$ cat src/rtl/fp_int_operand_feeder.sv
// Operand feeder for the FP16 x int multiplier: unpacks one weight lane per
// activation and presents registered (activation, weight) pairs downstream.
module fp_int_operand_feeder #(
  parameter int WIDTH_A    = 16,
  parameter int INT_WIDTH  = 4,
  parameter int WORD_WIDTH = 32,
  parameter int LANES      = WORD_WIDTH / INT_WIDTH
) (
  input  logic                  clk_i,
  input  logic                  rst_ni,
  input  logic [WORD_WIDTH-1:0] weight_word_i,
  input  logic                  weight_valid_i,
  output logic                  weight_ready_o,
  input  logic [WIDTH_A-1:0]    act_i,
  input  logic                  act_valid_i,
  output logic                  act_ready_o,
  output logic [WIDTH_A-1:0]    operand_a_o,
  output logic [INT_WIDTH-1:0]  operand_b_o,
  output logic                  last_o,
  output logic                  out_valid_o,
  input  logic                  out_ready_i
);

  localparam int IDX_W = (LANES > 1) ? $clog2(LANES) : 1;
  localparam logic [IDX_W-1:0] LAST_IDX = IDX_W'(LANES - 1);

  typedef enum logic {EMPTY, LOADED} state_e;

  state_e                state_q, state_d;
  logic [IDX_W-1:0]      idx_q, idx_d;
  logic [WORD_WIDTH-1:0] word_q, word_d;
  logic [WIDTH_A-1:0]    op_a_q, op_a_d;
  logic [INT_WIDTH-1:0]  op_b_q, op_b_d;
  logic                  last_q, last_d;
  logic                  out_valid_q, out_valid_d;

  logic loaded;
  logic can_issue;
  logic fire;
  logic last_lane;
  logic word_accept;

  // Readies are gated by rst_ni so nothing is consumed while reset is held.
  assign loaded      = rst_ni && (state_q == LOADED);
  assign can_issue   = !out_valid_q || out_ready_i;
  assign fire        = loaded && act_valid_i && can_issue;
  assign last_lane   = (idx_q == LAST_IDX);
  assign word_accept = weight_valid_i && weight_ready_o;

  assign act_ready_o    = loaded && can_issue;
  assign weight_ready_o = rst_ni && ((state_q == EMPTY) || (last_lane && fire));

  assign operand_a_o = op_a_q;
  assign operand_b_o = op_b_q;
  assign last_o      = last_q;
  assign out_valid_o = out_valid_q;

  always_comb begin
    state_d     = state_q;
    idx_d       = idx_q;
    word_d      = word_q;
    op_a_d      = op_a_q;
    op_b_d      = op_b_q;
    last_d      = last_q;
    out_valid_d = out_valid_q;

    if (fire) begin
      op_a_d      = act_i;
      op_b_d      = word_q[idx_q*INT_WIDTH +: INT_WIDTH];
      last_d      = last_lane;
      out_valid_d = 1'b1;
      if (!last_lane) begin
        idx_d = idx_q + 1'b1;
      end else begin
        state_d = EMPTY;
        idx_d   = '0;
      end
    end else if (out_ready_i) begin
      out_valid_d = 1'b0;
    end

    // A refill on the last-lane fire overrides the drop back to EMPTY.
    if (word_accept) begin
      word_d  = weight_word_i;
      idx_d   = '0;
      state_d = LOADED;
    end
  end

  always_ff @(posedge clk_i) begin
    if (!rst_ni) begin
      state_q     <= EMPTY;
      idx_q       <= '0;
      word_q      <= '0;
      op_a_q      <= '0;
      op_b_q      <= '0;
      last_q      <= 1'b0;
      out_valid_q <= 1'b0;
    end else begin
      state_q     <= state_d;
      idx_q       <= idx_d;
      word_q      <= word_d;
      op_a_q      <= op_a_d;
      op_b_q      <= op_b_d;
      last_q      <= last_d;
      out_valid_q <= out_valid_d;
    end
  end

endmodule

$ cat config.mk
export PLATFORM = asap7
export DESIGN_NAME = fp_int_operand_feeder
export DESIGN_NICKNAME = d
export VERILOG_FILES = /design/src/rtl/fp_int_operand_feeder.sv
export SDC_FILE = /design/constraint.sdc
export NUM_CORES = 1
export LEC_CHECK = 0
export BUFFER_PORTS_ARGS = -buffer_cell BUFx4_ASAP7_75t_R
export CAP_MARGIN = 40
export CELL_PAD_IN_SITES_DETAIL_PLACEMENT = 1
export CELL_PAD_IN_SITES_GLOBAL_PLACEMENT = 2
export CORE_ASPECT_RATIO = 0.5
export CORE_UTILIZATION = 34
export CORNER = WC
export CTS_CLUSTER_SIZE = 25
export DETAILED_ROUTE_END_ITERATION = 7
export PLACE_DENSITY = 0.88
export RECOVER_POWER = 100
export SLEW_MARGIN = 20
export SYNTH_ARGS = -nofsm -noshare
export SYNTH_HDL_FRONTEND = slang
export SYNTH_SLANG_ARGS = --single-unit
$ cat constraint.sdc
# times in ps, capacitances in fF
create_clock -name clk_i -period 540 [get_ports clk_i]
set_input_delay 108 -clock clk_i [delete_from_list [all_inputs] [get_ports clk_i]]
set_output_delay 108 -clock clk_i [all_outputs]
set_load 1 [all_outputs]
==> metrics, run 1 <==
outcome complete, but fails checks; failing checks slew limit; asr flop ratio synth 0; average size of a mapped cell 0.1201 sq um; slowest stage delay, CP 94 ps; fin util 0.4059; WL M2 390 um; Yosys top cell by area DFFHQNx1; ratio of cells with drive above 1 in the final layout 0.4648; area of the multi-input gates 16.69 sq um; full die area 176.4 sq um; Antenna Nets Post-Route 0; Final setup viols 0; Max stage delay cell, worst path DFFHQNx2; final hold viol count 0; worst-path cell chain OR2x2, OR5x1, OAI21x1, AND2x4, BUFx4; placed cell area 46.45 sq um; Leakage 667.7 nW; port buffer count 76; worst-case clock buffer depth 2; grt M4 use 0.02764; global placer's final weighted congestion 0.5194; busiest grt layer M2; area share of the largest cell type after synthesis 0.3979; Yosys Warn Count 1; Seq. cell area 16.93 sq um; global-route wire length before repair 1377 um; CP Data Arrival Time 404 ps; Hold Crit Start out_ready_i; fillcell total 766; final instance area 48.39 sq um; fmax 1953 MHz; vias in the first global route 2872; clk root buf BUFx4; worst vdd ir 0.001571 V; Hold Path Class input pin to flip-flop; Critical Path Source idx_q[0]; Worst Max-Slew Pin Slew 332.8 ps; P per Cell Area 4821 nW/um^2; First DRT Iteration DRCs 86; Final Skew 6.231 ps; #FFs+latches synth 58; Post-Route WL 845 um; via count 2874; post-synth design cell area 42.50 sq um; WL M4 53 um; RSZ-0062 raised after global routing false; Core Box Area 119.2 sq um; 1st-pass router iterations 4; worst skew pair latency 90 ps; Via density 6.547; Commonest cells post-synth INVx1 (59), DFFHQNx1 (58), BUFx2 (40); final worst slack 28.00 ps; TritonCTS clock tree built; Rel. slew slack -0.03986; post-synthesis cell type count 24; syn nets 407; DRC 0; # clock sinks 58; Die H 9.906 um; Routed WL per cell 1.925 um; clk slew on worst S/H paths 30 ps; GRT overflow 0; worst path required time 432 ps; Synth Flop Type DFFHQNx1; die width 17.81 um; H-tree levels 3; Top Ports 77; Placement Setup Slack 49.93 ps; hpwl dp 624.9 um; initial core utilization 0.3565; CP Capture Type output pin; Seq/Total Area, Yosys 0.3979; M3 Usage GRT 0.1072; M3 wire length 362 um; M2 Resource Use GR 0.1410; nets@finish 431; Synth area leaders DFFHQNx1 (40%), OA211x2 (9.1%), AO32x1 (8.8%); number of diodes 0; cells after synthesis 354; setup TNS 0 ps; Site Rows 28; All-Layer GR Usage 0.06069; Tmin final 512.0 ps; Layout area overhead 13.86%; largest delay contributor family on the critical path simple AND/OR/NAND/NOR gates; crit path launch type flip-flop; Final period util 0.9481; CTS buffer count 9; pin count of the biggest net entering global routing 36; Pins Over Slew Limit 35; most frequent cell after synthesis INVx1; crit-path max FO 2; worst r2r src out_valid_o; reported max-cap violation count 0; buffer and inverter count on the worst path 1; Setup CP Type flip-flop to output pin
[sequential cells by signal, summed over array words and instances (netlist names)]
register     flops
word_q          32
operand_a_o     16
operand_b_o      4
idx_q            3
last_o           1
out_valid_o      1
state_q          1
[cell families (layout without fill, tap and decap cells)]
logic type / after synthesis / after routing / share of synthesized area
AOI/OAI and AO/OA: 90 / 90 / 0.2336
xor gates and xnor gates: 2 / 2 / 0.007547
buffers and inverters: 133 / 162 / 0.2062
DFF: 58 / 58 / 0.3979
and+or+nand+nor: 71 / 71 / 0.1547
[per-layer routing]
metal  share of wire  vias to the layer above
M6                 0                        0
M3              0.43                      126
M7                 0                        -
M5             0.047                        0
M2              0.46                     1517
M1                 -                     1188
M4             0.063                       43
[what timing repair did]
item / CTS / global route
resized for setup: 0 / 0
setup buffers: 0 / 1
setup endpoints to repair: 0 / 1
hold buffers: 0 / 0
[path summary, 6_finish.rpt]
kind,end,slack (ps),cells after the start
setup reg to reg,idx_q[1],57,6
setup / recovery,weight_ready_o,28,5
hold reg to reg,word_q[7],99,2
hold / removal,out_valid_o,76,3
[placed cells by master (no fill, tap or decap)]
master / n
AND2x2: 36
AND2x4: 1
AND3x1: 6
AND4x1: 1
AO21x1: 20
AO32x1: 32
AOI21x1: 1
BUFx10: 4
BUFx2: 11
BUFx4: 85
BUFx4f: 1
DFFHQNx1: 57
DFFHQNx2: 1
INVx1: 59
INVx3: 2
NAND2x1: 17
NAND3x1: 1
NOR2x1: 3
OA211x2: 33
OA21x2: 1
OAI21x1: 2
OAI22x1: 1
OR2x2: 1
OR4x1: 4
OR5x1: 1
XNOR2x2: 1
XOR2x2: 1
[tightest hold or removal path, stage by stage]
cell,delay (ps)
BUFx4,28
NOR2x1,15
OA21x2,35
[area by class of cell]
type	instances	area share
Tap cell	56	0.03375
Multi-Input combinational cell	163	0.3450
Sequential cell	58	0.3498
Clock inverter	2	0.003013
Clock buffer	14	0.03826
Timing Repair Buffer	87	0.1769
Inverter	59	0.05333
[power by group]
part           internal, mW  switching [mW]
registers             0.107         0.00230
clock network        0.0513          0.0367
logic                0.0207          0.0142
[through the flow]
stage               power [mW]  hold slack [ps]  std cells
floorplan               0.1431            101.7        354
detailed placement      0.1493            99.28        422
CTS                     0.2351            73.46        438
global route            0.2403            70.42        439
finish                  0.2333            76.42        439
global placement        0.1489            98.81        422
No activity file was read; power rests on OpenSTA's default activity.
==> run 2: changes to the inputs <==
--- a/config.mk
+++ b/config.mk
@@ -10,11 +10,11 @@
 export CELL_PAD_IN_SITES_DETAIL_PLACEMENT = 1
 export CELL_PAD_IN_SITES_GLOBAL_PLACEMENT = 2
 export CORE_ASPECT_RATIO = 0.5
-export CORE_UTILIZATION = 34
+export CORE_UTILIZATION = 35
 export CORNER = WC
 export CTS_CLUSTER_SIZE = 25
 export DETAILED_ROUTE_END_ITERATION = 7
-export PLACE_DENSITY = 0.88
+export PLACE_DENSITY = 0.9
 export RECOVER_POWER = 100
 export SLEW_MARGIN = 20
 export SYNTH_ARGS = -nofsm -noshare
==> constraint.sdc (replaced) <==
# times in ps, capacitances in fF
create_clock -name clk_i -period 640 [get_ports clk_i]
set_input_delay 128 -clock clk_i [delete_from_list [all_inputs] [get_ports clk_i]]
set_output_delay 128 -clock clk_i [all_outputs]
set_load 1 [all_outputs]
==> run 2 against run 1 <==
Against the previous run:
- largest power group unchanged
- largest cell class unchanged
- final cell count decreased by 1.8%
- flip-flop and latch count unchanged
- global-route usage decreased by 0.11 points
- the run still ends with slew limit unresolved
==> metrics, run 2 (synthesized netlist as in run 1, its figures left out) <==
Hold Crit Start rst_ni; Via density 6.603 (+0.86%); TritonCTS clock tree built; worst-case clock buffer depth 2 (unchanged); Final period util 0.9376; RSZ-0062 raised after global routing false; Rel. slew slack -0.03855 (+0.001315); worst hold margin 87.08 ps (+10.67 ps); Final Skew 5.574 ps (-0.6575 ps); initial core utilization 0.3615 (+0.004952); Critical Path Source idx_q[0]; total power 186.1 uW (-20%); global-route wire length before repair 1301 um (-5.5%); CP Data Arrival Time 472 ps (+68 ps); # clock sinks 58 (unchanged); Placement Setup Slack 85.60 ps (+35.67 ps); max reg flops 32 (unchanged); clk slew on worst S/H paths 28 ps (-2 ps); crit path launch type flip-flop; CTS buffer count 9 (unchanged); final worst slack 39.94 ps (+11.94 ps); outcome complete, but fails checks; Final setup viols 0 (unchanged); H-tree levels 3 (unchanged); number of diodes 0 (unchanged); Top Ports 77 (unchanged); First DRT Iteration DRCs 62 (-28%); worst vdd ir 0.001278 V (-19%); slowest stage delay, CP 97 ps (+3 ps); via count 2846 (-0.97%); final instance area 47.60 sq um (-1.6%); Core Box Area 117.6 sq um (-1.4%); GRT overflow 0 (unchanged); full die area 172.2 sq um (-2.4%); Post-Route WL 818 um (-3.2%); DRC 0 (unchanged); Site Rows 28 (unchanged); Leakage 652.7 nW (-2.2%); fmax 1667 MHz; pin count of the biggest net entering global routing 60 (+67%); Pins Over Slew Limit 35 (unchanged); Max stage delay cell, worst path OR5x1; nets@finish 425 (-1.4%); PostCTS Resize Cnt 0 (unchanged); ratio of cells with drive above 1 in the final layout 0.4533 (-0.01142); final hold viol count 0 (unchanged); P per Cell Area 3909 nW/um^2 (-19%); die width 17.58 um (-1.3%); commonest cells after routing, fill and taps aside BUFx4 (85), INVx1 (59), DFFHQNx1 (57); Hold Path Class input pin to flip-flop; placed cell area 46.03 sq um (-0.91%); Setup CP Type flip-flop to output pin; vias in the first global route 2844 (-0.97%); All-Layer GR Usage 0.05960 (-0.001082); 1st-pass router iterations 2 (-2); Worst Max-Slew Pin Slew 332.3 ps (-0.4207 ps); global placer's final weighted congestion 0.5231 (+0.71%); worst r2r src idx_q[0]; worst skew pair latency 88 ps (about the same); hpwl dp 588.4 um (-5.8%); failing checks slew limit; Biggest register word_q; most common library cell in the layout ignoring fill and taps BUFx4; clk root buf BUFx4; Die H 9.792 um (-1.2%); setup TNS 0 ps (unchanged); CP Capture Type output pin; Routed WL per cell 1.898 um (-1.4%); Layout area overhead 12.01%; Tmin final 600.1 ps; port buffer count 76 (unchanged); Antenna Nets Post-Route 0 (unchanged); fillcell total 743 (-3.0%); CTS hold repair buffers 0 (unchanged); reported max-cap violation count 0 (unchanged); crit-path max FO 33 (+31); worst-path cell chain OR2x2, OR5x1, OAI21x1, AND2x4, BUFx4; worst path required time 512 ps (+80 ps)
-- run 2: per-layer routing --
metal  wire length (um)  GRT usage  share of wire
M3                  345     0.1017           0.42
M2                  357     0.1362           0.44
M5                   43    0.02710          0.053
M4                   72    0.03014          0.088
M7                    0          0              0
M6                    0          0              0
-- run 2: final cells by class --
class	instances	area [sq um]	area share
flip-flops and latches	58	16.93	0.3556
repair buffers	81	8.136	0.1709
well taps	56	1.633	0.03430
clock buffers	13	1.560	0.03277
clock inverters	1	0.07290	0.001531
inverters	59	2.581	0.05421
multi-input cells	163	16.69	0.3507
-- run 2: where the power goes --
group | switching [mW] | total, mW | internal, mW
clock network | 0.0291 | 0.0639 | 0.0348
registers | 0.00194 | 0.0927 | 0.0906
logic | 0.0117 | 0.0294 | 0.0172
-- run 2: worst max-delay path: cells and delay by family, from the launching register on --
family	cells	cell delay, ps
buffers and inverters	1	56
AND/OR/NAND/NOR	3	201
flip-flops	1	94
AO/OA/AOI/OAI	1	33
-- run 2: through the flow --
stage                     std cells    util
final                           431  0.4049
after global routing            431  0.4049
after CTS                       430  0.4054
after detailed placement        416  0.3915
after global placement          416  0.3915
after floorplan                 354       -
-- run 2: worst paths after layout --
path               endpoint  slack, ps  depth (start not counted)
max          weight_ready_o         40                          5
min                 state_q         87                          3
max reg2reg       word_q[7]        133                          6
min reg2reg      word_q[22]        100                          2
-- run 2: what timing repair did --
action                     in CTS  in global routing
hold endpoints to repair        0                  0
setup buffers                   0                  1
setup endpoints to repair       0                  1
==> run 3: changes to the inputs <==
--- a/config.mk
+++ b/config.mk
@@ -12,6 +12,7 @@
 export CORE_ASPECT_RATIO = 0.5
 export CORE_UTILIZATION = 35
 export CORNER = WC
+export CTS_BUF_LIST = BUFx2_ASAP7_75t_R
 export CTS_CLUSTER_SIZE = 25
 export DETAILED_ROUTE_END_ITERATION = 7
 export PLACE_DENSITY = 0.9
@@ -20,3 +21,4 @@
 export SYNTH_ARGS = -nofsm -noshare
 export SYNTH_HDL_FRONTEND = slang
 export SYNTH_SLANG_ARGS = --single-unit
+export TNS_END_PERCENT = 5
==> run 3 against run 2 <==
Against the previous run:
- register-to-register slack hardly changed
- first-iteration DRC count rose by 61%
- highest routed layer unchanged
- routed wire length increased by 0.37%
- the run still ends with slew limit unresolved
- largest cell class unchanged
- critical path type unchanged
- largest power group unchanged
- via count is 0.60% higher
- worst setup slack worse by 8.6 ps
- non-clock buffer count unchanged
==> metrics, run 3 (synthesized netlist as in run 1, its figures left out) <==
outcome complete, but fails checks; failing checks slew limit; via count 2863 (+0.60%); slowest stage delay, CP 98 ps (about the same); final worst slack 31.30 ps (-8.648 ps); ratio of cells with drive above 1 in the final layout 0.4533 (unchanged); hpwl dp 588.4 um (unchanged); fillcell total 745 (+0.27%); Tmin final 608.7 ps (+8.648 ps); global placer's final weighted congestion 0.5231 (unchanged); Hold Crit Start rst_ni; worst-case clock buffer depth 2 (unchanged); Biggest register word_q; Reg2Reg Setup Slack 132 ps (about the same); CTS buffer count 9 (unchanged); TritonCTS clock tree built; full die area 172.2 sq um (unchanged); global-route wire length before repair 1305 um (+0.31%); RSZ-0062 raised after global routing false; most common library cell in the layout ignoring fill and taps BUFx4; CP endpoint weight_ready_o; worst vdd ir 0.001032 V (-19%); Top Ports 77 (unchanged); worst r2r src idx_q[0]; P per Cell Area 3490 nW/um^2 (-11%); Final setup viols 0 (unchanged); Core Box Area 117.6 sq um (unchanged); clk root buf BUFx2; CTS hold repair buffers 0 (unchanged); Placement Setup Slack 85.60 ps (unchanged); vias in the first global route 2836 (-0.28%); Rel. slew slack -0.04130 (-0.002750); placed cell area 46.03 sq um (unchanged); PostCTS Resize Cnt 0 (unchanged); final hold viol count 0 (unchanged); initial core utilization 0.3615 (unchanged); fmax 1643 MHz (-1.4%); crit-path max FO 33 (unchanged); Antenna Nets Post-Route 0 (unchanged); First DRT Iteration DRCs 100 (+61%); 1st-pass router iterations 4 (+2); CP Capture Type output pin; reported max-cap violation count 0 (unchanged); pin count of the biggest net entering global routing 60 (unchanged); GRT overflow 0 (unchanged); worst-path cell chain OR2x2, OR5x1, OAI21x1, AND2x4, BUFx4; Final period util 0.9511 (+0.01351); worst path required time 512 ps (about the same); total power 163.8 uW (-12%); Die H 9.792 um (unchanged); die width 17.58 um (unchanged); Hold Path Class input pin to flip-flop; Worst Max-Slew Pin Slew 333.2 ps (+0.8799 ps); Final Skew 8.845 ps (+3.272 ps); Via density 6.643 (+0.60%); DRC 0 (unchanged); CP Data Arrival Time 481 ps (+9 ps); Crit Reg-Reg Endpoint word_q[7]; Pins Over Slew Limit 35 (unchanged); Routed WL per cell 1.905 um (+0.37%); Critical Path Source idx_q[0]; Worst R2R Path Depth 6 (unchanged); number of diodes 0 (unchanged); Setup CP Type flip-flop to output pin; buffer and inverter count on the worst path 1 (unchanged); Max stage delay cell, worst path DFFHQNx2; H-tree levels 3 (unchanged); Leakage 637.0 nW (-2.4%); nets@finish 425 (unchanged); clk slew on worst S/H paths 41 ps (+12 ps); crit path launch type flip-flop; Layout area overhead 10.43%; port buffer count 76 (unchanged); max reg flops 32 (unchanged); final instance area 46.93 sq um (-1.4%); Post-Route WL 821 um (+0.37%); setup TNS 0 ps (unchanged); Post-CTS Setup Bufs 1 (+1); WP depth 5 (unchanged); Site Rows 28 (unchanged); # clock sinks 58 (unchanged); largest delay contributor family on the critical path simple AND/OR/NAND/NOR gates; worst skew pair latency 92 ps (+4 ps); All-Layer GR Usage 0.06005 (+0.0004491); commonest cells after routing, fill and taps aside BUFx4 (76), INVx1 (59), DFFHQNx1 (57)
-- run 3: report_power, final --
group / internal (mW) / switching, mW / leakage, nW
clock: 0.0128 / 0.0292 / 12.4
sequential: 0.0902 / 0.00193 / 155
combinational: 0.0172 / 0.0118 / 469
total: 0.120 / 0.0429 / 637
-- run 3: tightest hold or removal path, cell delays in order --
cell and delay, ps:
BUFx4 36, INVx1 18, AOI21x1 13
-- run 3: final cells by class --
type,instances,area [sq um],share of cell area
clock buffer,9,0.6561,0.01398
clock inverter,5,0.3062,0.006524
inverter,59,2.581,0.05499
multi-input combinational,163,16.69,0.3557
sequential,58,16.93,0.3607
tap,56,1.633,0.03479
timing repair buffer,81,8.136,0.1733
-- run 3: worst min-delay path by stage --
| stage | endpoint | slack [ps] | cells past startpoint |
|---|---|---|---|
| 6_report | state_q | 80 | 3 |
| 5_1_grt | state_q | 71 | 3 |
| 4_1_cts | state_q | 76 | 3 |
| 3_5_place_dp | word_q[22] | 99 | 2 |
| 3_3_place_gp | word_q[22] | 98 | 2 |
| 2_1_floorplan | last_o | 102 | 2 |
-- run 3: layer usage --
layer	global-route usage	wire length (um)	vias up
M1	-	-	1174
M2	0.1368	360	1522
M3	0.1030	351	120
M4	0.02968	66	47
M5	0.02782	43	0
M6	0	0	0
M7	0	0	-
-- run 3: stage by stage --
stage / instances / utilization / hold WS (ps)
3_5_place_dp: 416 / 0.3915 / 99.48
6_report: 431 / 0.3992 / 80.39
2_1_floorplan: 354 / - / 101.7
3_3_place_gp: 416 / 0.3915 / 98.47
4_1_cts: 431 / 0.4003 / 76.23
5_1_grt: 431 / 0.3992 / 70.86
